### config.mk
export PLATFORM = ihp-sg13g2
export DESIGN_NAME = recv_inference
export DESIGN_NICKNAME = d
export VERILOG_FILES = /design/src/rtl/recv_inference.sv
export SDC_FILE = /design/constraint.sdc
export NUM_CORES = 1
export LEC_CHECK = 0
export BUFFER_PORTS_ARGS = -buffer_cell sg13g2_buf_2
export CORE_AREA = 20 20 512 515
export CTS_CLUSTER_DIAMETER = 150
export CTS_CLUSTER_SIZE = 6
export DETAILED_ROUTE_END_ITERATION = 8
export DIE_AREA = 0 0 532 535
export PLACE_DENSITY = 0.52
export SETUP_SLACK_MARGIN = 0.2
export SLEW_MARGIN = 5
export SYNTH_ARGS = -nofsm -noshare
export SYNTH_HDL_FRONTEND = slang
export SYNTH_SLANG_ARGS = --single-unit
### constraint.sdc
create_clock -name clk -period 9.8 [get_ports clk]
set_input_delay 1.96 -clock clk [delete_from_list [all_inputs] [get_ports clk]]
set_output_delay 1.96 -clock clk [all_outputs]
set_load 0.1 [all_outputs]
### src/rtl/recv_inference.sv
// Receive-side inference path: takes rx payloads from the TCP demux and writes
// them into a host ring buffer through the DMA write command/data streams.
module recv_inference #(
  parameter int          DATA_WIDTH  = 512,
  parameter logic [15:0] MAX_PKT_LEN = 16'd4096
) (
  input  logic                    clk,
  input  logic                    rstn,

  input  logic                    s_axis_rx_metadata_valid,
  output logic                    s_axis_rx_metadata_ready,
  input  logic [87:0]             s_axis_rx_metadata_data,

  input  logic                    s_axis_rx_data_valid,
  output logic                    s_axis_rx_data_ready,
  input  logic [DATA_WIDTH-1:0]   s_axis_rx_data_data,
  input  logic [DATA_WIDTH/8-1:0] s_axis_rx_data_keep,
  input  logic                    s_axis_rx_data_last,

  output logic                    m_axis_dma_write_cmd_valid,
  input  logic                    m_axis_dma_write_cmd_ready,
  output logic [63:0]             m_axis_dma_write_cmd_address,
  output logic [31:0]             m_axis_dma_write_cmd_length,

  output logic                    m_axis_dma_write_data_valid,
  input  logic                    m_axis_dma_write_data_ready,
  output logic [DATA_WIDTH-1:0]   m_axis_dma_write_data_data,
  output logic [DATA_WIDTH/8-1:0] m_axis_dma_write_data_keep,
  output logic                    m_axis_dma_write_data_last,

  input  logic                    ctrl_start,
  input  logic [63:0]             ctrl_base_addr,
  input  logic [31:0]             ctrl_ring_len,
  input  logic [31:0]             ctrl_total_len,

  output logic [31:0]             stat_bytes,
  output logic [31:0]             stat_pkts,
  output logic [31:0]             stat_err,
  output logic                    stat_done
);

  localparam int          KEEP_WIDTH = DATA_WIDTH / 8;
  localparam int          BEAT_SHIFT = $clog2(KEEP_WIDTH);
  localparam logic [31:0] BEAT_ADD   = 32'(KEEP_WIDTH - 1);
  localparam logic [31:0] BEAT_MASK  = ~BEAT_ADD;

  typedef enum logic [2:0] {
    IDLE  = 3'd0,
    META  = 3'd1,
    CMD   = 3'd2,
    DATA  = 3'd3,
    DRAIN = 3'd4,
    DONE  = 3'd5
  } state_t;

  state_t      state_r;
  state_t      state_nxt_s;

  logic        start_d_r;
  logic [63:0] base_r;
  logic [31:0] ring_len_r;
  logic [31:0] total_len_r;
  logic [31:0] offset_r;
  logic [15:0] len_r;
  logic [15:0] beat_cnt_r;

  logic        start_edge_s;
  logic        start_acc_s;
  logic        meta_hs_s;
  logic        cmd_hs_s;
  logic        beat_hs_s;
  logic        last_beat_s;
  logic        pkt_end_s;
  logic        err_inc_s;

  logic [15:0] meta_len_s;
  logic        len_bad_s;
  logic        wrap_s;
  logic [31:0] offset_sel_s;
  logic [31:0] len_round_s;
  logic [31:0] beats_total_s;
  logic [31:0] bytes_next_s;
  logic        unused_bits_s;

  // Derived packet arithmetic shared by the FSM and the datapath registers.
  always_comb begin
    start_edge_s  = ctrl_start & ~start_d_r;
    meta_len_s    = s_axis_rx_metadata_data[31:16];
    len_bad_s     = (meta_len_s == 16'd0) || (meta_len_s > MAX_PKT_LEN);
    wrap_s        = ({1'b0, offset_r} + {17'd0, meta_len_s}) > {1'b0, ring_len_r};
    if (wrap_s) begin
      offset_sel_s = 32'd0;
    end else begin
      offset_sel_s = offset_r;
    end
    len_round_s   = ({16'd0, len_r} + BEAT_ADD) & BEAT_MASK;
    beats_total_s = len_round_s >> BEAT_SHIFT;
    last_beat_s   = ({16'd0, beat_cnt_r} == beats_total_s);
    bytes_next_s  = stat_bytes + {16'd0, len_r};
    unused_bits_s = ^{s_axis_rx_metadata_data[87:32], s_axis_rx_metadata_data[15:0]};
  end

  // State register.
  always_ff @(posedge clk) begin
    if (!rstn) begin
      state_r <= IDLE;
    end else begin
      state_r <= state_nxt_s;
    end
  end

  // Next-state logic, stream handshakes and the DATA-state pass-through.
  always_comb begin
    state_nxt_s                 = state_r;
    start_acc_s                 = 1'b0;
    meta_hs_s                   = 1'b0;
    cmd_hs_s                    = 1'b0;
    beat_hs_s                   = 1'b0;
    pkt_end_s                   = 1'b0;
    err_inc_s                   = 1'b0;
    s_axis_rx_metadata_ready    = 1'b0;
    s_axis_rx_data_ready        = 1'b0;
    m_axis_dma_write_cmd_valid  = 1'b0;
    m_axis_dma_write_data_valid = 1'b0;
    m_axis_dma_write_data_data  = {DATA_WIDTH{1'b0}};
    m_axis_dma_write_data_keep  = {KEEP_WIDTH{1'b0}};
    m_axis_dma_write_data_last  = 1'b0;
    case (state_r)
      IDLE, DONE: begin
        if (start_edge_s) begin
          start_acc_s = 1'b1;
          state_nxt_s = META;
        end else begin
          state_nxt_s = state_r;
        end
      end
      META: begin
        s_axis_rx_metadata_ready = 1'b1;
        if (s_axis_rx_metadata_valid) begin
          meta_hs_s = 1'b1;
          if (len_bad_s) begin
            err_inc_s   = 1'b1;
            state_nxt_s = DRAIN;
          end else begin
            state_nxt_s = CMD;
          end
        end else begin
          state_nxt_s = META;
        end
      end
      CMD: begin
        m_axis_dma_write_cmd_valid = 1'b1;
        if (m_axis_dma_write_cmd_ready) begin
          cmd_hs_s    = 1'b1;
          state_nxt_s = DATA;
        end else begin
          state_nxt_s = CMD;
        end
      end
      DATA: begin
        // Zero-latency pass-through; last comes from our own beat count.
        s_axis_rx_data_ready        = m_axis_dma_write_data_ready;
        m_axis_dma_write_data_valid = s_axis_rx_data_valid;
        m_axis_dma_write_data_data  = s_axis_rx_data_data;
        m_axis_dma_write_data_keep  = s_axis_rx_data_keep;
        m_axis_dma_write_data_last  = last_beat_s;
        if (s_axis_rx_data_valid && m_axis_dma_write_data_ready) begin
          beat_hs_s = 1'b1;
          err_inc_s = (s_axis_rx_data_last != last_beat_s);
          if (last_beat_s) begin
            pkt_end_s = 1'b1;
            if (bytes_next_s >= total_len_r) begin
              state_nxt_s = DONE;
            end else begin
              state_nxt_s = META;
            end
          end else begin
            state_nxt_s = DATA;
          end
        end else begin
          state_nxt_s = DATA;
        end
      end
      DRAIN: begin
        s_axis_rx_data_ready = 1'b1;
        if (s_axis_rx_data_valid && s_axis_rx_data_last) begin
          state_nxt_s = META;
        end else begin
          state_nxt_s = DRAIN;
        end
      end
      default: begin
        state_nxt_s = IDLE;
      end
    endcase
  end

  // Run configuration, ring offset, command fields, beat counter and statistics.
  always_ff @(posedge clk) begin
    if (!rstn) begin
      start_d_r                    <= 1'b0;
      base_r                       <= 64'd0;
      ring_len_r                   <= 32'd0;
      total_len_r                  <= 32'd0;
      offset_r                     <= 32'd0;
      len_r                        <= 16'd0;
      beat_cnt_r                   <= 16'd0;
      m_axis_dma_write_cmd_address <= 64'd0;
      m_axis_dma_write_cmd_length  <= 32'd0;
      stat_bytes                   <= 32'd0;
      stat_pkts                    <= 32'd0;
      stat_err                     <= 32'd0;
      stat_done                    <= 1'b0;
    end else begin
      start_d_r <= ctrl_start;
      if (start_acc_s) begin
        base_r      <= ctrl_base_addr;
        ring_len_r  <= ctrl_ring_len;
        total_len_r <= ctrl_total_len;
        offset_r    <= 32'd0;
        stat_bytes  <= 32'd0;
        stat_pkts   <= 32'd0;
        stat_err    <= 32'd0;
        stat_done   <= 1'b0;
      end else begin
        if (err_inc_s) begin
          stat_err <= stat_err + 32'd1;
        end
        if (meta_hs_s) begin
          len_r      <= meta_len_s;
          beat_cnt_r <= 16'd1;
          if (!len_bad_s) begin
            // Packets never straddle the wrap: restart at the ring base instead.
            offset_r                     <= offset_sel_s;
            m_axis_dma_write_cmd_address <= base_r + {32'd0, offset_sel_s};
            m_axis_dma_write_cmd_length  <= {16'd0, meta_len_s};
          end
        end
        if (beat_hs_s) begin
          beat_cnt_r <= beat_cnt_r + 16'd1;
        end
        if (pkt_end_s) begin
          offset_r   <= offset_r + len_round_s;
          stat_bytes <= bytes_next_s;
          stat_pkts  <= stat_pkts + 32'd1;
          if (bytes_next_s >= total_len_r) begin
            stat_done <= 1'b1;
          end
        end
      end
    end
  end

endmodule

### ihp-sg13g2_excerpts/config.mk
# Some lines of ihp-sg13g2/config.mk
# A value set with ?= is a default, which the design's own settings replace.
export DONT_USE_CELLS += \
sg13g2_lgcp_1 \
sg13g2_sighold \
sg13g2_slgcp_1 \
sg13g2_dfrbp_2
export IO_PLACER_V ?= Metal2
export IO_PLACER_H ?= Metal3
export MIN_ROUTING_LAYER    ?= Metal2
export MAX_ROUTING_LAYER    ?= Metal5
### ihp-sg13g2_excerpts/tech.lef
# Some lines of ihp-sg13g2/lef/sg13g2_tech.lef
LAYER Metal2
  TYPE ROUTING ;
  DIRECTION VERTICAL ;
  PITCH 0.48 ;
  WIDTH 0.20 ;
END Metal2
LAYER Metal3
  TYPE ROUTING ;
  DIRECTION HORIZONTAL ;
  PITCH 0.42 ;
  WIDTH 0.20 ;
END Metal3
LAYER Metal4
  TYPE ROUTING ;
  DIRECTION VERTICAL ;
  PITCH 0.48 ;
  WIDTH 0.20 ;
END Metal4
LAYER Metal5
  TYPE ROUTING ;
  DIRECTION HORIZONTAL ;
  PITCH 0.42 ;
  WIDTH 0.20 ;
END Metal5
# Some lines of ihp-sg13g2/lef/sg13g2_stdcell.lef
SITE CoreSite
  CLASS CORE ;
  SIZE 0.48 BY 3.78 ;
END CoreSite
### ihp-sg13g2_excerpts/setRC.tcl
# Some lines of ihp-sg13g2/setRC.tcl
# Resistance in kohm and capacitance in pF, per um of wire. Final timing uses extracted values instead.
set_layer_rc -layer Metal2 -resistance 2.53519E-03 -capacitance 1.69121E-04
set_layer_rc -layer Metal3 -resistance 1.54329E-03 -capacitance 1.82832E-04
set_layer_rc -layer Metal4 -resistance 6.31424E-04 -capacitance 1.66454E-04
set_layer_rc -layer Metal5 -resistance 6.84051E-04 -capacitance 8.57431E-05
set_wire_rc -signal -resistance 2.07259E-03 -capacitance 1.73072E-04
set_wire_rc -clock -resistance 2.48603E-03 -capacitance 1.44812E-04
### ihp-sg13g2_excerpts/cells.lib
/* An excerpt, not the whole library; the values are those that the flow read. Cells: for some kinds
   of gate, the type with the most total area after synthesis of run 1. Some cells of the worst
   setup path after layout of run 1 are included. Some of that path's arcs have their delay table,
   with only the index points near the path's slews and loads. Of an arc's conditions, only those
   that set its delay on the path are kept. Further tables are examples, with their first few index
   points only. Other cells, attributes and tables are omitted. */
/* ihp-sg13g2/lib/sg13g2_stdcell_typ_1p20V_25C.lib */
library (sg13g2_stdcell_typ_1p20V_25C) {
  delay_model : table_lookup;
  capacitive_load_unit (1,pf);
  leakage_power_unit : "1pW";
  time_unit : "1ns";
  voltage_unit : "1V";
  input_threshold_pct_fall : 50;
  input_threshold_pct_rise : 50;
  nom_temperature : 25;
  nom_voltage : 1.2;
  output_threshold_pct_fall : 50;
  output_threshold_pct_rise : 50;
  slew_lower_threshold_pct_fall : 20;
  slew_lower_threshold_pct_rise : 20;
  slew_upper_threshold_pct_fall : 80;
  slew_upper_threshold_pct_rise : 80;
  operating_conditions (sg13g2_stdcell_typ_1p20V_25C) {
    process : 1;
    temperature : 25;
    voltage : 1.2;
  }
  power_lut_template (POWER_7x7ds1) {
    variable_1 : input_transition_time;
    variable_2 : total_output_net_capacitance;
  }
  lu_table_template (TIMING_DELAY_7x7ds1) {
    variable_1 : input_net_transition;
    variable_2 : total_output_net_capacitance;
  }
  power_lut_template (passive_POWER_7x1ds1) {
    variable_1 : input_transition_time;
  }
  cell (sg13g2_a21o_1) {
    area : 12.7008;
    pin (X) {
      direction : "output";
      function : "((A1*A2)+B1)";
      timing () {
        related_pin : "A2";
        timing_sense : positive_unate;
        timing_type : combinational;
        when : "!B1";
        cell_fall (TIMING_DELAY_7x7ds1) {
          index_1 ("0.174, 0.3294, 0.6408");
          index_2 ("0.039, 0.0648, 0.108");
          values ( \
            "0.256482, 0.31468, 0.411171", \
            "0.292401, 0.350942, 0.447564", \
            "0.343796, 0.40263, 0.499519" \
          );
        }
      }
    }
    pin (A1) {
      direction : "input";
      capacitance : 0.00271758;
    }
    pin (A2) {
      direction : "input";
      capacitance : 0.00280734;
    }
    pin (B1) {
      direction : "input";
      capacitance : 0.00263163;
    }
  }
  cell (sg13g2_a21oi_1) {
    area : 9.072;
    cell_leakage_power : 114.477;
    pin (Y) {
      direction : "output";
      function : "!((A1*A2)+B1)";
    }
    pin (A1) {
      direction : "input";
      capacitance : 0.00301392;
    }
    pin (A2) {
      direction : "input";
      capacitance : 0.00304949;
    }
    pin (B1) {
      direction : "input";
      capacitance : 0.00287829;
    }
  }
  cell (sg13g2_and2_1) {
    area : 9.072;
    cell_leakage_power : 137.61;
    pin (X) {
      direction : "output";
      function : "(A*B)";
      internal_power () {
        related_pin : "B";
        rise_power (POWER_7x7ds1) {
          index_1 ("0.0186, 0.0966");
          index_2 ("0.001, 0.0234, 0.039");
          values ( \
            "0.00794628, 0.00835555, 0.00835794", \
            "0.00769558, 0.00806195, 0.00815991" \
          );
        }
      }
    }
    pin (A) {
      direction : "input";
      capacitance : 0.00254256;
    }
    pin (B) {
      direction : "input";
      capacitance : 0.00253612;
    }
  }
  cell (sg13g2_buf_1) {
    area : 7.2576;
    cell_leakage_power : 110.317;
    pin (X) {
      direction : "output";
      function : "A";
      timing () {
        related_pin : "A";
        timing_sense : positive_unate;
        timing_type : combinational;
        cell_rise (TIMING_DELAY_7x7ds1) {
          index_1 ("0.0186, 0.0966");
          index_2 ("0.039, 0.0648");
          values ( \
            "0.158891, 0.230819", \
            "0.192875, 0.26469" \
          );
        }
      }
    }
    pin (A) {
      direction : "input";
      capacitance : 0.00226339;
    }
  }
  cell (sg13g2_dfrbpq_1) {
    area : 48.9888;
    cell_leakage_power : 510.516;
    pin (Q) {
      direction : "output";
      function : "IQ";
    }
    pin (CLK) {
      direction : "input";
      capacitance : 0.00276968;
      internal_power () {
        rise_power (passive_POWER_7x1ds1) {
          index_1 ("0.0186, 0.0966, 0.174");
          values ( \
            "0.0110468, 0.0106605, 0.0106869" \
          );
        }
      }
    }
    pin (D) {
      direction : "input";
      capacitance : 0.00141962;
    }
    pin (RESET_B) {
      direction : "input";
      capacitance : 0.00508666;
    }
    ff (IQ,IQN) {
      clear : "RESET_B'";
      clocked_on : "CLK";
      next_state : "D";
    }
  }
  cell (sg13g2_nand4_1) {
    area : 10.8864;
    pin (Y) {
      direction : "output";
      function : "!(A*B*C*D)";
      timing () {
        related_pin : "B";
        timing_sense : negative_unate;
        timing_type : combinational;
        cell_rise (TIMING_DELAY_7x7ds1) {
          index_1 ("0.0186, 0.0966, 0.174, 0.3294");
          index_2 ("0.001, 0.0234, 0.039");
          values ( \
            "0.0312434, 0.0946567, 0.137975", \
            "0.059887, 0.138172, 0.182566", \
            "0.0758231, 0.173476, 0.222421", \
            "0.0962333, 0.228698, 0.289446" \
          );
        }
      }
    }
    pin (A) {
      direction : "input";
      capacitance : 0.00287103;
    }
    pin (B) {
      direction : "input";
      capacitance : 0.00301034;
    }
    pin (C) {
      direction : "input";
      capacitance : 0.00302907;
    }
    pin (D) {
      direction : "input";
      capacitance : 0.00299934;
    }
  }
  cell (sg13g2_or4_1) {
    area : 14.5152;
    pin (X) {
      direction : "output";
      function : "(A+B+C+D)";
      timing () {
        related_pin : "C";
        timing_sense : positive_unate;
        timing_type : combinational;
        cell_rise (TIMING_DELAY_7x7ds1) {
          index_1 ("0.3294, 0.6408");
          index_2 ("0.001, 0.0234");
          values ( \
            "0.166645, 0.238558", \
            "0.218197, 0.297693" \
          );
        }
      }
    }
    pin (A) {
      direction : "input";
      capacitance : 0.00258785;
    }
    pin (B) {
      direction : "input";
      capacitance : 0.00249715;
    }
    pin (C) {
      direction : "input";
      capacitance : 0.00246439;
    }
    pin (D) {
      direction : "input";
      capacitance : 0.00238229;
    }
  }
}
# Yosys cells after proc, flatten, opt, wreduce, memory -nomap -nowiden
# Cells that the tools add are included.
[op_classes]
n_bitwise = 5
reduce_logical = 14
eq_ne = 9
n_lt_le_gt_ge = 3
n_addsub = 8
muxes = 35
[ops]
columns = ["operator", "n"]
rows = [
  ["$mux W512", 1],
  ["$mux W32", 4],
  ["$add A32 B1 Y32 const B", 2],
  ["$add A64 B32 Y64", 1],
  ["$mux W64", 1],
  ["$add A32 B16 Y33", 1],
  ["$gt A33 B32 Y1", 1],
  ["$add A32 B16 Y32", 1],
  ["$add A32 B17 Y32", 1],
  ["$ge A32 B32 Y1", 1],
  ["$mux W16", 2],
  ["$mux W3", 7],
  ["$add A16 B6 Y17 const B", 1],
  ["$mux W1", 17],
  ["$add A16 B1 Y16 const B", 1],
  ["$eq A16 B11 Y1", 1],
  ["$gt A16 B13 Y1 const B", 1],
  ["$logic_not A16 Y1", 1],
  ["$pmux W3 S5", 1],
  ["$reduce_and A2 Y1", 4],
  ["$eq A3 B2 Y1 const B", 2],
  ["$eq A3 B3 Y1 const B", 2],
  ["$ne A2 B2 Y1 const B", 2],
  ["$not A1 Y1", 4],
  ["10 further kinds", 14],
]
[word_totals]
in_bits = 800
word_cells = 88
register_bits = 373

# Longest topological paths before layout
# Gate-level depths: netlist of run 1.
[depth]
word_depth = 7
depth_mapped = 34
ltp_nobuf = 24

# Worst setup path after synthesis of run 1
# OpenSTA, ideal clock, no wires.
[synth_timing]
path_type = "in2reg"
start = "input port s_axis_rx_metadata_data[16]"
end = "register m_axis_dma_write_cmd_address[60]"
setup_slack_ps = 4022
required_ps = 9672
path_buffers = 7
stages = 31
t_arrival_ps = 5650
setup_time_ps = 128
cell_sequence = "buf_4 a22oi_1 o21ai_1 buf_4 nand4_1 a21o_1 buf_4 buf_8 a21oi_1 mux2_1 nor4_1 nand4_1 or4_1 nor3_1 a221oi_1 buf_4 or4_1 buf_2 a21oi_2 and3_1 nor3_1 o21ai_1 a21o_2 a21o_1 nand4_1 buf_4 nor4_1 nand3_1 nor2_1 xnor2_1 a21oi_1"
[synth_via]
elab_chain_len = 4
[synth_rtl]
columns = ["item", "line_no", "text"]
rows = [
  ["start, declared", "12", "input logic [87:0] s_axis_rx_metadata_data,"],
  ["$add A32 B16 Y33, or another cell as far along", "90", "wrap_s = ({1'b0, offset_r} + {17'd0, meta_len_s}) > {1'b0, ring_len_r};"],
  ["$gt A33 B32 Y1 / $logic_or A1 B1 Y1 (equally long branches)", "90, 89", ""],
  ["$mux W32 / $not A1 Y1 (equally long branches)", "n/a", ""],
  ["$add A64 B32 Y64 / $reduce_and A3 Y1 (equally long branches)", "n/a", ""],
  ["end signal, assigned", "235", "m_axis_dma_write_cmd_address <= base_r + {32'd0, offset_sel_s};"],
  ["end, declared", "22", "output logic [63:0] m_axis_dma_write_cmd_address,"],
]
# Several ways; a longest one is shown, not always the timed one.
# A chain may end at the register's enable or synchronous reset.

# Final worst setup path of run 1
[layout_timing]
start = "input port s_axis_rx_metadata_data[20]"
end = "register m_axis_dma_write_cmd_address[28]"
# The elaborated chain is that of the path after synthesis.

# The excerpt's cells in the synthesized netlist of run 1
[synth_cells_by_type]
columns = ["cell_type", "n", "area_um2"]
rows = [
  ["dfrbpq_1", 373, 18272.8],
  ["and2_1", 667, 6051.0],
  ["buf_1", 453, 3287.7],
  ["a21oi_1", 341, 3093.6],
  ["nand4_1", 66, 718.5],
  ["a21o_1", 39, 495.3],
  ["or4_1", 17, 246.8],
  ["other types (30)", 2223, 21279.2],
  ["all cells", 4179, 53444.9],
]

# Cell delays on the worst setup path of the routed design of run 1
# Loads are pin plus wire capacitance. Wire resistance can move a delay away from a plain table lookup.
[layout_launch]
path_type = "in2reg"
port_arrival_ns = 1.9600
[layout_arcs]
columns = ["cell_type", "arc", "edge_in_out", "input_wire_delay_ns", "input_slew_ns", "output_load_pF", "arc_delay_ns"]
rows = [
  ["buf_2", "A->X", "rise->rise", 0.0004, 0.0009, 0.0074, 0.0572],
  ["buf_1", "A->X", "rise->rise", 0.0001, 0.0258, 0.0413, 0.1680],
  ["xor2_1", "B->X", "rise->rise", 0.0007, 0.1733, 0.0384, 0.3434],
  ["nand4_1", "D->Y", "rise->fall", 0.0005, 0.3377, 0.0129, 0.2610],
  ["a21o_1", "A2->X", "fall->fall", 0.0002, 0.1885, 0.0433, 0.2681],
  ["a21o_1", "A1->X", "fall->fall", 0.0027, 0.1442, 0.0364, 0.2293],
  ["xnor2_1", "B->Y", "fall->fall", 0.0004, 0.1232, 0.0039, 0.1232],
  ["a21oi_1", "A2->Y", "fall->rise", 0.0000, 0.0561, 0.0172, 0.1653],
  ["nand4_1", "B->Y", "rise->fall", 0.0006, 0.1656, 0.0199, 0.2778],
  ["nor4_1", "A->Y", "fall->rise", 0.0003, 0.2528, 0.0186, 0.3865],
  ["o21ai_1", "A2->Y", "rise->fall", 0.0007, 0.3624, 0.0134, 0.1803],
  ["a221oi_1", "A1->Y", "fall->rise", 0.0003, 0.1308, 0.0396, 0.4910],
  ["(+2 left out)", "n/a", "n/a", "n/a", "n/a", "n/a", "n/a"],
  ["a22oi_1", "B1->Y", "fall->rise", 0.0001, 0.0977, 0.0198, 0.2037],
  ["nand4_1", "D->Y", "rise->fall", 0.0004, 0.1998, 0.0050, 0.1647],
  ["nand4_1", "B->Y", "fall->rise", 0.0000, 0.1136, 0.0057, 0.0808],
  ["nand4_1", "B->Y", "rise->fall", 0.0001, 0.0594, 0.0288, 0.3084],
  ["a22oi_1", "B1->Y", "fall->rise", 0.0004, 0.3362, 0.0066, 0.1848],
  ["nand4_1", "D->Y", "rise->fall", 0.0001, 0.1417, 0.0050, 0.1520],
  ["a221oi_1", "B2->Y", "fall->rise", 0.0000, 0.0993, 0.0362, 0.4503],
  ["or4_1", "C->X", "rise->rise", 0.0011, 0.4994, 0.0049, 0.2081],
  ["nand4_1", "A->Y", "rise->fall", 0.0000, 0.0450, 0.0035, 0.0866],
  ["a21oi_1", "A2->Y", "fall->rise", 0.0000, 0.0834, 0.0060, 0.1089],
  ["xor2_1", "B->X", "rise->rise", 0.0001, 0.0860, 0.0153, 0.1849],
  ["o21ai_1", "A1->Y", "rise->fall", 0.0004, 0.1563, 0.0026, 0.0943],
]
[layout_capture]
t_arrival_ns = 7.6399
required_ns = 10.0070
setup_slack_ns = 2.3671

==> results of run 1 <==
-- power by group --
part	total [uW]	internal, uW	switching (uW)
clock	1800	1210	579
combinational	572	229	342
sequential	2180	2140	47.0
-- cells in the mapped netlist (6+ instances only) --
cell type	instances
mux2_1	36
nor4_2	7
and3_1	28
dfrbpq_1	373
xnor2_1	199
o21ai_1	212
buf_2	41
nor3_1	95
a221oi_1	41
buf_4	22
or3_1	16
nor4_1	35
nand4_1	66
buf_8	9
nor2_2	8
a21oi_1	341
or2_1	58
a21o_1	39
or4_1	17
xor2_1	82
nand3_1	125
and2_1	667
nor2_1	405
nand2b_1	172
nor2b_1	36
inv_1	124
nand3b_1	17
buf_1	453
a21oi_2	6
nand2_1	373
a22oi_1	49
and4_1	19
-- registers in the layout, summed over array words and instances, names as in the netlist, 3 cells and up --
signal and flops:
base_r 64, beat_cnt_r 16, len_r 16, m_axis_dma_write_cmd_address 64
m_axis_dma_write_cmd_length 16, offset_r 32, ring_len_r 32, stat_bytes 32
stat_err 32, stat_pkts 32, state_r 3, total_len_r 32
-- worst max path at each step --
stage | to | slack, ps | cells after the start | start
detailed placement | m_axis_dma_write_cmd_address[28] | 1980 | 27 | s_axis_rx_metadata_data[17]
finish | m_axis_dma_write_cmd_address[28] | 2370 | 26 | s_axis_rx_metadata_data[20]
CTS | m_axis_dma_write_cmd_address[28] | 2350 | 26 | s_axis_rx_metadata_data[20]
global placement | m_axis_dma_write_cmd_address[28] | 1900 | 27 | s_axis_rx_metadata_data[17]
floorplan | m_axis_dma_write_cmd_address[60] | 4020 | 31 | s_axis_rx_metadata_data[16]
global route | m_axis_dma_write_cmd_address[28] | 1870 | 27 | s_axis_rx_metadata_data[17]
-- through the flow --
stage	cells	area, um^2	hold WS, ps	power [uW]	setup slack (ps)
after global routing	5949	71700	294	4690	1870
final	5955	71700	279	4550	2370
after detailed placement	5848	67900	276	2770	1980
after floorplan	4566	56300	283	2530	4020
after global placement	5848	67900	269	2760	1900
after CTS	5931	71600	283	4560	2350
-- cells by family after synthesis --
group | Yosys count | synth area share, %
xor+xnor | 281 | 7.63
simple gates | 2149 | 35.2
mux | 36 | 1.22
other cells | 2 | 0.0272
flops | 373 | 34.2
buf+inv | 649 | 9.11
compound gates | 689 | 12.6
-- layer usage --
layer / track usage [%] / part of all wire, %
Metal5: 0.187 / 0.63
Metal4: 2.35 / 7.0
Metal3: 22.5 / 46
Metal2: 30.2 / 46
-- layout make-up --
class                      count  area (um^2)  share of cell area, %
tie                          389         2820                   3.94
multi-input combinational   3155        30300                   42.2
inverter                     124          675                  0.941
clock inverter                 1         7.26                 0.0101
clock buffer                  82         3700                   5.16
sequential                   373        18300                   25.5
antenna                       24          131                  0.182
timing repair buffer        1807        15800                   22.0
==> metrics.cfg, run 1 <==
[floorplan]
num_rows = 130
io_pins = 1574
die_w_um = 532
nWellTaps = 0
die_y_um = 535
coreArea_um2 = 242000
fp.dieArea_um2 = 285000
start_util_pct = 22.1

[detailed_routing]
drt_iter0_drc = 2860
wl_metal2_um = 146000
wl_metal3_um = 145000
dr.pass1.iters = 5
ant_nets = 0
wirelength_um = 315000
routedWlPerCell_um = 52.9
vias = 35500
vias_per_cell = 5.95
drc_errors = 0
metal4_length_um = 21900

[power_and_ir_drop]
power.density_nw_per_um2 = 63.5
leakagePower_uw = 10.9
ir_worst_vdd_mv = 2.01

[critical_path]
r2r_cells = 26
crit_required_ps = 10010
critPathSlowestCell = a221oi_1
crit_path_start_kind = primary input
r2r-end = m_axis_dma_write_cmd_address[28]
cp_num_buf_inv = 3
path_delay_family = compound AO/OA/AOI/OAI gates
crit_path_frequent_cell = nand4_1
endpoint_kind = register
critPathMaxStageDelay_ps = 490
rrSetupSlack_ps = 3890
crit_fanout = 8
crit_type = primary input to register
r2r-start = offset_r[3]
crit_arrival_ps = 7640

[logic_synthesis]
netlist_area_um2 = 53400
syn_area_per_cell_um2 = 12.8
postSynthCellCount = 4179
synthFlopType = dfrbpq_1
synth.largest_area_cell = dfrbpq_1
synth_top_area_share_pct = 34.2
ys_seq_elements = 373
ys_types = 37
ys_warn_count = 1
synth_top_cells_by_area = dfrbpq_1 (34%), and2_1 (11%), buf_1 (6.2%)
yosysSeqAreaShare_pct = 34.2

[cts]
ctsHtreeMaxLevel = 4
cts_tree = built
cts-root-buf = buf_16
cts.sinks = 373
cts.repair.resized = 0
clock_latency_ps = 340
clkTransAtPathRegs_ps = 20
clockBufferDepth = 3
postCtsSetupBuffers = 0
cts_made_buffers = 80
hold_buffers = 0

[run]
cap_violations = 0

[grt]
grt_start_max_net_pins = 17
grt_pass1_vias = 34000
grt_pass1_wl_um = 391000
gr-total-overflow = 0
grtUsageTotal_pct = 13.6
antenna_found_initial = 69

[sta]
setup_viol = 0
fmax_mhz = 135
fin_crit_sh_pct = 75.8
slew_violations = 0
setup_tns_ps = 0
rsz0062_at_grt = no
fin_skew_ps = 16.0
slew_headroom_pct = 71.4
hold_violations = 0
drv_fanout = 1
fin_crit_ps = 7430
tightestPinTransition_ps = 717

[status]
violations = max-fanout violations
run_status = complete, but fails checks

[placement]
gp_congestion = 0.856
portBuffers = 1485
dp_hpwl_um = 287000

[final_layout]
fin_nets = 6730
fillers = 16800
drive_above_1_share_pct = 26.9
layout_common_cells = buf_2 (1485), and2_1 (667), nor2_1 (405)
syn_to_final_growth_pct = 34.2
final_common_cell = buf_2
final_util_pct = 29.7

[worst_hold_path]
hold_class = register to register
min-delay-start = m_axis_dma_write_cmd_length[13]
whs_path_depth = 1
hold_path_end = m_axis_dma_write_cmd_length[13]

Power figures use the tool's default switching activity.
==> run 2: changes to the inputs <==
--- a/config.mk
+++ b/config.mk
@@ -5,13 +5,14 @@
 export SDC_FILE = /design/constraint.sdc
 export NUM_CORES = 1
 export LEC_CHECK = 0
+export ABC_AREA = 1
 export BUFFER_PORTS_ARGS = -buffer_cell sg13g2_buf_2
-export CORE_AREA = 20 20 512 515
+export CORE_AREA = 20 20 514 517
 export CTS_CLUSTER_DIAMETER = 150
 export CTS_CLUSTER_SIZE = 6
 export DETAILED_ROUTE_END_ITERATION = 8
-export DIE_AREA = 0 0 532 535
-export PLACE_DENSITY = 0.52
+export DIE_AREA = 0 0 534 537
+export PLACE_DENSITY = 0.49
 export SETUP_SLACK_MARGIN = 0.2
 export SLEW_MARGIN = 5
 export SYNTH_ARGS = -nofsm -noshare
==> constraint.sdc (replaced) <==
create_clock -name clk -period 6.3 [get_ports clk]
set_input_delay 1.26 -clock clk [delete_from_list [all_inputs] [get_ports clk]]
set_output_delay 1.26 -clock clk [all_outputs]
set_load 0.1 [all_outputs]
==> metrics.cfg, run 2 <==
[status]
run_status = complete, but fails checks
violations = max-fanout violations

[grt]
antenna_found_initial = 89
grtUsageTotal_pct = 14.1
gr-total-overflow = 0
grt_pass1_vias = 32100
grt_pass1_wl_um = 395000
grt_start_max_net_pins = 17

[final_layout]
fin_nets = 6622
final_common_cell = buf_2
layout_common_cells = buf_2 (1497), nor2b_1 (611), buf_1 (526)
drive_above_1_share_pct = 30.5
top_regs = base_r x64, m_axis_dma_write_cmd_address x64
layoutNonFillerInstCount = 5860
syn_to_final_growth_pct = 49.1
finalInstanceArea_um2 = 68000

[cts]
clock_latency_ps = 370
cts-root-buf = buf_16
clkTransAtPathRegs_ps = 20
cts.sinks = 373
hold_buffers = 0
ctsHtreeMaxLevel = 4
cts_made_buffers = 81
cts_tree = built
clockBufferDepth = 3

[sta]
fmax_mhz = 171
rsz0062_at_grt = yes
setup_tns_ps = 0
tightestPinTransition_ps = 751
setup_viol = 0
fin_skew_ps = 60.7
drv_fanout = 1
hold_violations = 0
fin_ws_ps = 442
slew_violations = 0
fin_crit_ps = 5860
slew_headroom_pct = 70.0
fin_crit_sh_pct = 93.0

[detailed_routing]
drc_errors = 0
wirelength_um = 324000
vias_per_cell = 5.38
drt_iter0_drc = 1918
routed.top_layer = Metal5
routedWlPerCell_um = 55.3
metal4_length_um = 8770
vias = 31500
wl_metal2_um = 108000
ant_nets = 0
wl_metal3_um = 178000
dr.pass1.iters = 5

[critical_path]
endpoint_kind = register
critPathMaxStageDelay_ps = 190
crit_path_frequent_cell = nand2_2
crit_arrival_ps = 6090
crit_path_start_kind = primary input
crit_type = primary input to register
crit_fanout = 5
crit_required_ps = 6530
critPathSlowestCell = nand4_1

[logic_synthesis]
synth_compound_area_share_pct = 14.3
synth_xor_area_share_pct = 4.04
postSynthCellCount = 3557
synthFlopType = dfrbpq_1
synth_top_cells_by_area = dfrbpq_1 (40%), nor2b_1 (12%), a21oi_1 (7.0%)
ys_top_cells_by_count = nor2b_1 (612), nand2_1 (390), dfrbpq_1 (373), inv_1 (354), a21oi_1 (351)
netlist_area_um2 = 45700
ys_seq_elements = 373
synth_top_area_share_pct = 40.0
ys_types = 37
yosysMostFrequentCell = nor2b_1
synthSimpleGateAreaFrac_pct = 31.4
syn_area_per_cell_um2 = 12.8
ys_warn_count = 1
yosysSeqAreaShare_pct = 40.0
synth_comb_area_leader = simple AND/OR/NAND/NOR gates
synth.largest_area_cell = dfrbpq_1
synth_mux_area_share_pct = 0

[placement]
portBuffers = 1485
numPlacedInstances = 5703
gp_congestion = 1.09
post-place-ws_ps = -23.0
place_area_um2 = 63700
dp_hpwl_um = 301000

[run]
cap_violations = 0

[floorplan]
die_w_um = 534
coreArea_um2 = 242000
nWellTaps = 0
fp.dieArea_um2 = 287000
num_rows = 130
io_pins = 1574
start_util_pct = 18.8
die_y_um = 537

[power_and_ir_drop]
leakagePower_uw = 11.2
ir_worst_vdd_mv = 1.95
power.density_nw_per_um2 = 108

[worst_hold_path]
hold_class = register to register

run 2: changes by cell type after synthesis, moves of 108 or more:
cell	change
nor2b_1	+576
inv_1	+230
nor2_1	-120
and2_1	-654
buf_1	-240
o21ai_1	+108
nand2b_1	-116
run 2: area by class of cell:
type                            count  area [um^2]
Antenna cell                       35          191
Clock buffer                       82         3700
Clock inverter                      4         29.0
Fill cell                       17200       174000
Inverter                          434         2710
Multi-Input combinational cell   2513        22800
Sequential cell                   373        18300
Tie cell                          389         2820
Timing Repair Buffer             2030        17600
run 2: worst max-delay path: cells and delay by family:
kind | cells | cell delay (ps)
AO/OA/AOI/OAI | 3 | 330
AND/OR/NAND/NOR | 40 | 2930
buffers and inverters | 19 | 1310
XOR/XNOR | 2 | 250
run 2: path summary, 6_finish.rpt:
path,startpoint,to,slack [ps],cells after the start
worst max-delay path,s_axis_rx_metadata_data[16],m_axis_dma_write_cmd_address[60],440,64
worst min-delay path,m_axis_dma_write_cmd_length[13],m_axis_dma_write_cmd_length[13],290,1
worst max register to register,len_r[4],stat_pkts[31],690,91
worst min register to register,m_axis_dma_write_cmd_length[13],m_axis_dma_write_cmd_length[13],290,1
run 2: cells by family after synthesis:
family	count (synthesis)
flops	373
buf+inv	669
xor+xnor	127
other cells	2
compound gates	704
simple gates	1682
run 2: through the flow:
step                      hold WS [ps]  power, uW  utilization (%)
after floorplan                    275       4090                -
after global placement             274       4540             26.3
after detailed placement           280       4540             26.3
after CTS                          287       7340             27.8
after global routing               261       7580             28.0
final                              285       7320             28.1
run 2: power by group:
part / switching [uW] / internal (uW)
clock network: 895 / 1880
logic: 662 / 417
registers: 53.9 / 3410
run 2: metal layers:
metal | GRT usage (%) | vias to the layer above
Metal1 | - | 15700
Metal2 | 21.4 | 14400
Metal3 | 28.5 | 1094
Metal4 | 0.858 | 385
Metal5 | 4.36 | -
run 2: repair_timing:
| action | CTS | global route |
|---|---|---|
| setup buffers | 0 | 36 |
| setup endpoints to repair | 0 | 37 |
| resized for setup | 0 | 25 |
==> run 3: changes to the inputs <==
--- a/config.mk
+++ b/config.mk
@@ -6,13 +6,16 @@
 export NUM_CORES = 1
 export LEC_CHECK = 0
 export ABC_AREA = 1
+export ABC_CLOCK_PERIOD_IN_PS = 5900
 export BUFFER_PORTS_ARGS = -buffer_cell sg13g2_buf_2
-export CORE_AREA = 20 20 514 517
+export CELL_PAD_IN_SITES_DETAIL_PLACEMENT = 1
+export CELL_PAD_IN_SITES_GLOBAL_PLACEMENT = 2
+export CORE_AREA = 20 20 522 525
 export CTS_CLUSTER_DIAMETER = 150
 export CTS_CLUSTER_SIZE = 6
 export DETAILED_ROUTE_END_ITERATION = 8
-export DIE_AREA = 0 0 534 537
-export PLACE_DENSITY = 0.49
+export DIE_AREA = 0 0 542 545
+export PLACE_DENSITY = 0.7
 export SETUP_SLACK_MARGIN = 0.2
 export SLEW_MARGIN = 5
 export SYNTH_ARGS = -nofsm -noshare
==> constraint.sdc (replaced) <==
create_clock -name clk -period 5.9 [get_ports clk]
set_input_delay 1.18 -clock clk [delete_from_list [all_inputs] [get_ports clk]]
set_output_delay 1.18 -clock clk [all_outputs]
set_load 0.1 [all_outputs]
==> metrics.cfg, run 3 (same netlist as run 2, synthesis figures left out) <==
[critical_path]
crit_type = primary input to register
crit_required_ps = 6100
rrSetupSlack_ps = 620
r2r-start = len_r[5]
crit_path_start_kind = primary input
r2r_cells = 87
critPathSlowestCell = nor3_2
critPathMaxStageDelay_ps = 170
crit_fanout = 5
crit_path_frequent_cell = nand2_2
startpoint = s_axis_rx_metadata_data[16]
r2r-end = stat_err[31]
endpoint_kind = register
endpoint = m_axis_dma_write_cmd_address[52]
crit_arrival_ps = 5970

[detailed_routing]
metal4_length_um = 8650
wl_metal3_um = 173000
vias = 32000
wirelength_um = 323000
drt_iter0_drc = 1964
ant_nets = 0
vias_per_cell = 5.47
dr.pass1.iters = 5
wl_metal2_um = 123000
routedWlPerCell_um = 55.3
drc_errors = 0

[placement]
gp_congestion = 0.904
dp_hpwl_um = 299000
numPlacedInstances = 5691
portBuffers = 1485
place_area_um2 = 63600

[power_and_ir_drop]
leakagePower_uw = 11.2
ir_worst_vdd_mv = 2.59
power.density_nw_per_um2 = 115

[floorplan]
io_pins = 1574
die_y_um = 545
nWellTaps = 0
fp.dieArea_um2 = 295000
num_rows = 132
die_w_um = 542
start_util_pct = 18.2
coreArea_um2 = 250000

[grt]
antenna_found_initial = 135
grt_pass1_vias = 33200
grt_start_max_net_pins = 17
grtUsageTotal_pct = 13.7
gr-total-overflow = 0
grt_pass1_wl_um = 400000

[final_layout]
syn_to_final_growth_pct = 49.8
top_regs = base_r x64, m_axis_dma_write_cmd_address x64
multiInputGateArea_um2 = 23100
fin_nets = 6630
drive_above_1_share_pct = 31.9
final_common_cell = buf_2
layout_common_cells = buf_2 (1500), nor2b_1 (608), buf_1 (525)
fillers = 19400
finalInstanceArea_um2 = 68400
regArea_um2 = 18300
final_util_pct = 27.3
layoutNonFillerInstCount = 5849

[cts]
clockBufferDepth = 3
cts.sinks = 373
hold_buffers = 0
cts_tree = built
clkTransAtPathRegs_ps = 20
cts_made_buffers = 80
cts-root-buf = buf_16
ctsHtreeMaxLevel = 4
clock_latency_ps = 360

[sta]
hold_violations = 0
rsz0062_at_grt = yes
drv_fanout = 1
fin_crit_sh_pct = 97.7
tightestPinTransition_ps = 577
fin_skew_ps = 45.8
fmax_mhz = 174
setup_tns_ps = 0
slew_headroom_pct = 77.0
fin_crit_ps = 5760
slew_violations = 0
setup_viol = 0

[run]
cap_violations = 0

[status]
violations = max-fanout violations
run_status = complete, but fails checks

[worst_hold_path]
hold_class = register to register

## run 3: changes by cell type in the layout (fill, tap and decap cells not counted), sizes merged
cell / previous run / this run
antennanp: 35 / 17
buf: 2112 / 2120
inv: 438 / 437
## run 3: what timing repair did
item	4_1_cts	5_1_grt
resized for setup	8	111
setup endpoints to repair	11	52
setup buffers	10	47
pin swaps	9	38
## run 3: report_power, final
part,total [uW],internal [uW],switching [uW]
Clock,2960,1990,957
Combinational,1180,458,720
Sequential,3700,3640,60.9
Total,7840,6090,1740
## run 3: final cells by class
cell class / count / share of cell area, %
multi-input cells: 2513 / 33.7
tie cells: 389 / 4.13
inverters: 434 / 3.99
clock buffers: 81 / 5.37
flip-flops and latches: 373 / 26.7
clock inverters: 3 / 0.0292
diodes: 17 / 0.135
repair buffers: 2039 / 25.9
## run 3: worst min path at each step
stage                                            endpoint  slack (ps)  cells past startpoint                            start
after floorplan                            ring_len_r[31]         280                      2                   ring_len_r[31]
after global placement    m_axis_dma_write_cmd_length[13]         280                      1  m_axis_dma_write_cmd_length[13]
after detailed placement  m_axis_dma_write_cmd_length[13]         280                      1  m_axis_dma_write_cmd_length[13]
after CTS                 m_axis_dma_write_cmd_length[13]         290                      1  m_axis_dma_write_cmd_length[13]
after global routing                        beat_cnt_r[7]         240                      4                    beat_cnt_r[6]
final                      m_axis_dma_write_cmd_length[6]         280                      2   m_axis_dma_write_cmd_length[6]
## run 3: metal layers
layer | track usage, % | part of all wire, %
Metal5 | 2.49 | 5.6
Metal4 | 0.760 | 2.7
Metal3 | 27.0 | 54
Metal2 | 23.8 | 38
## run 3: stage by stage
stage               setup slack [ps]  hold slack (ps)  power, uW
global placement                -233              275       4850
global route                    -251              238       8110
finish                           137              283       7840
CTS                              212              286       7840
detailed placement              -284              278       4860
floorplan                        422              275       4370
## run 3: worst max-delay path, delay by kind of cell
family	cells	cell delay [ps]
AO/OA/AOI/OAI	3	270
XOR/XNOR	2	260
buffers and inverters	20	1540
AND/OR/NAND/NOR	40	2730
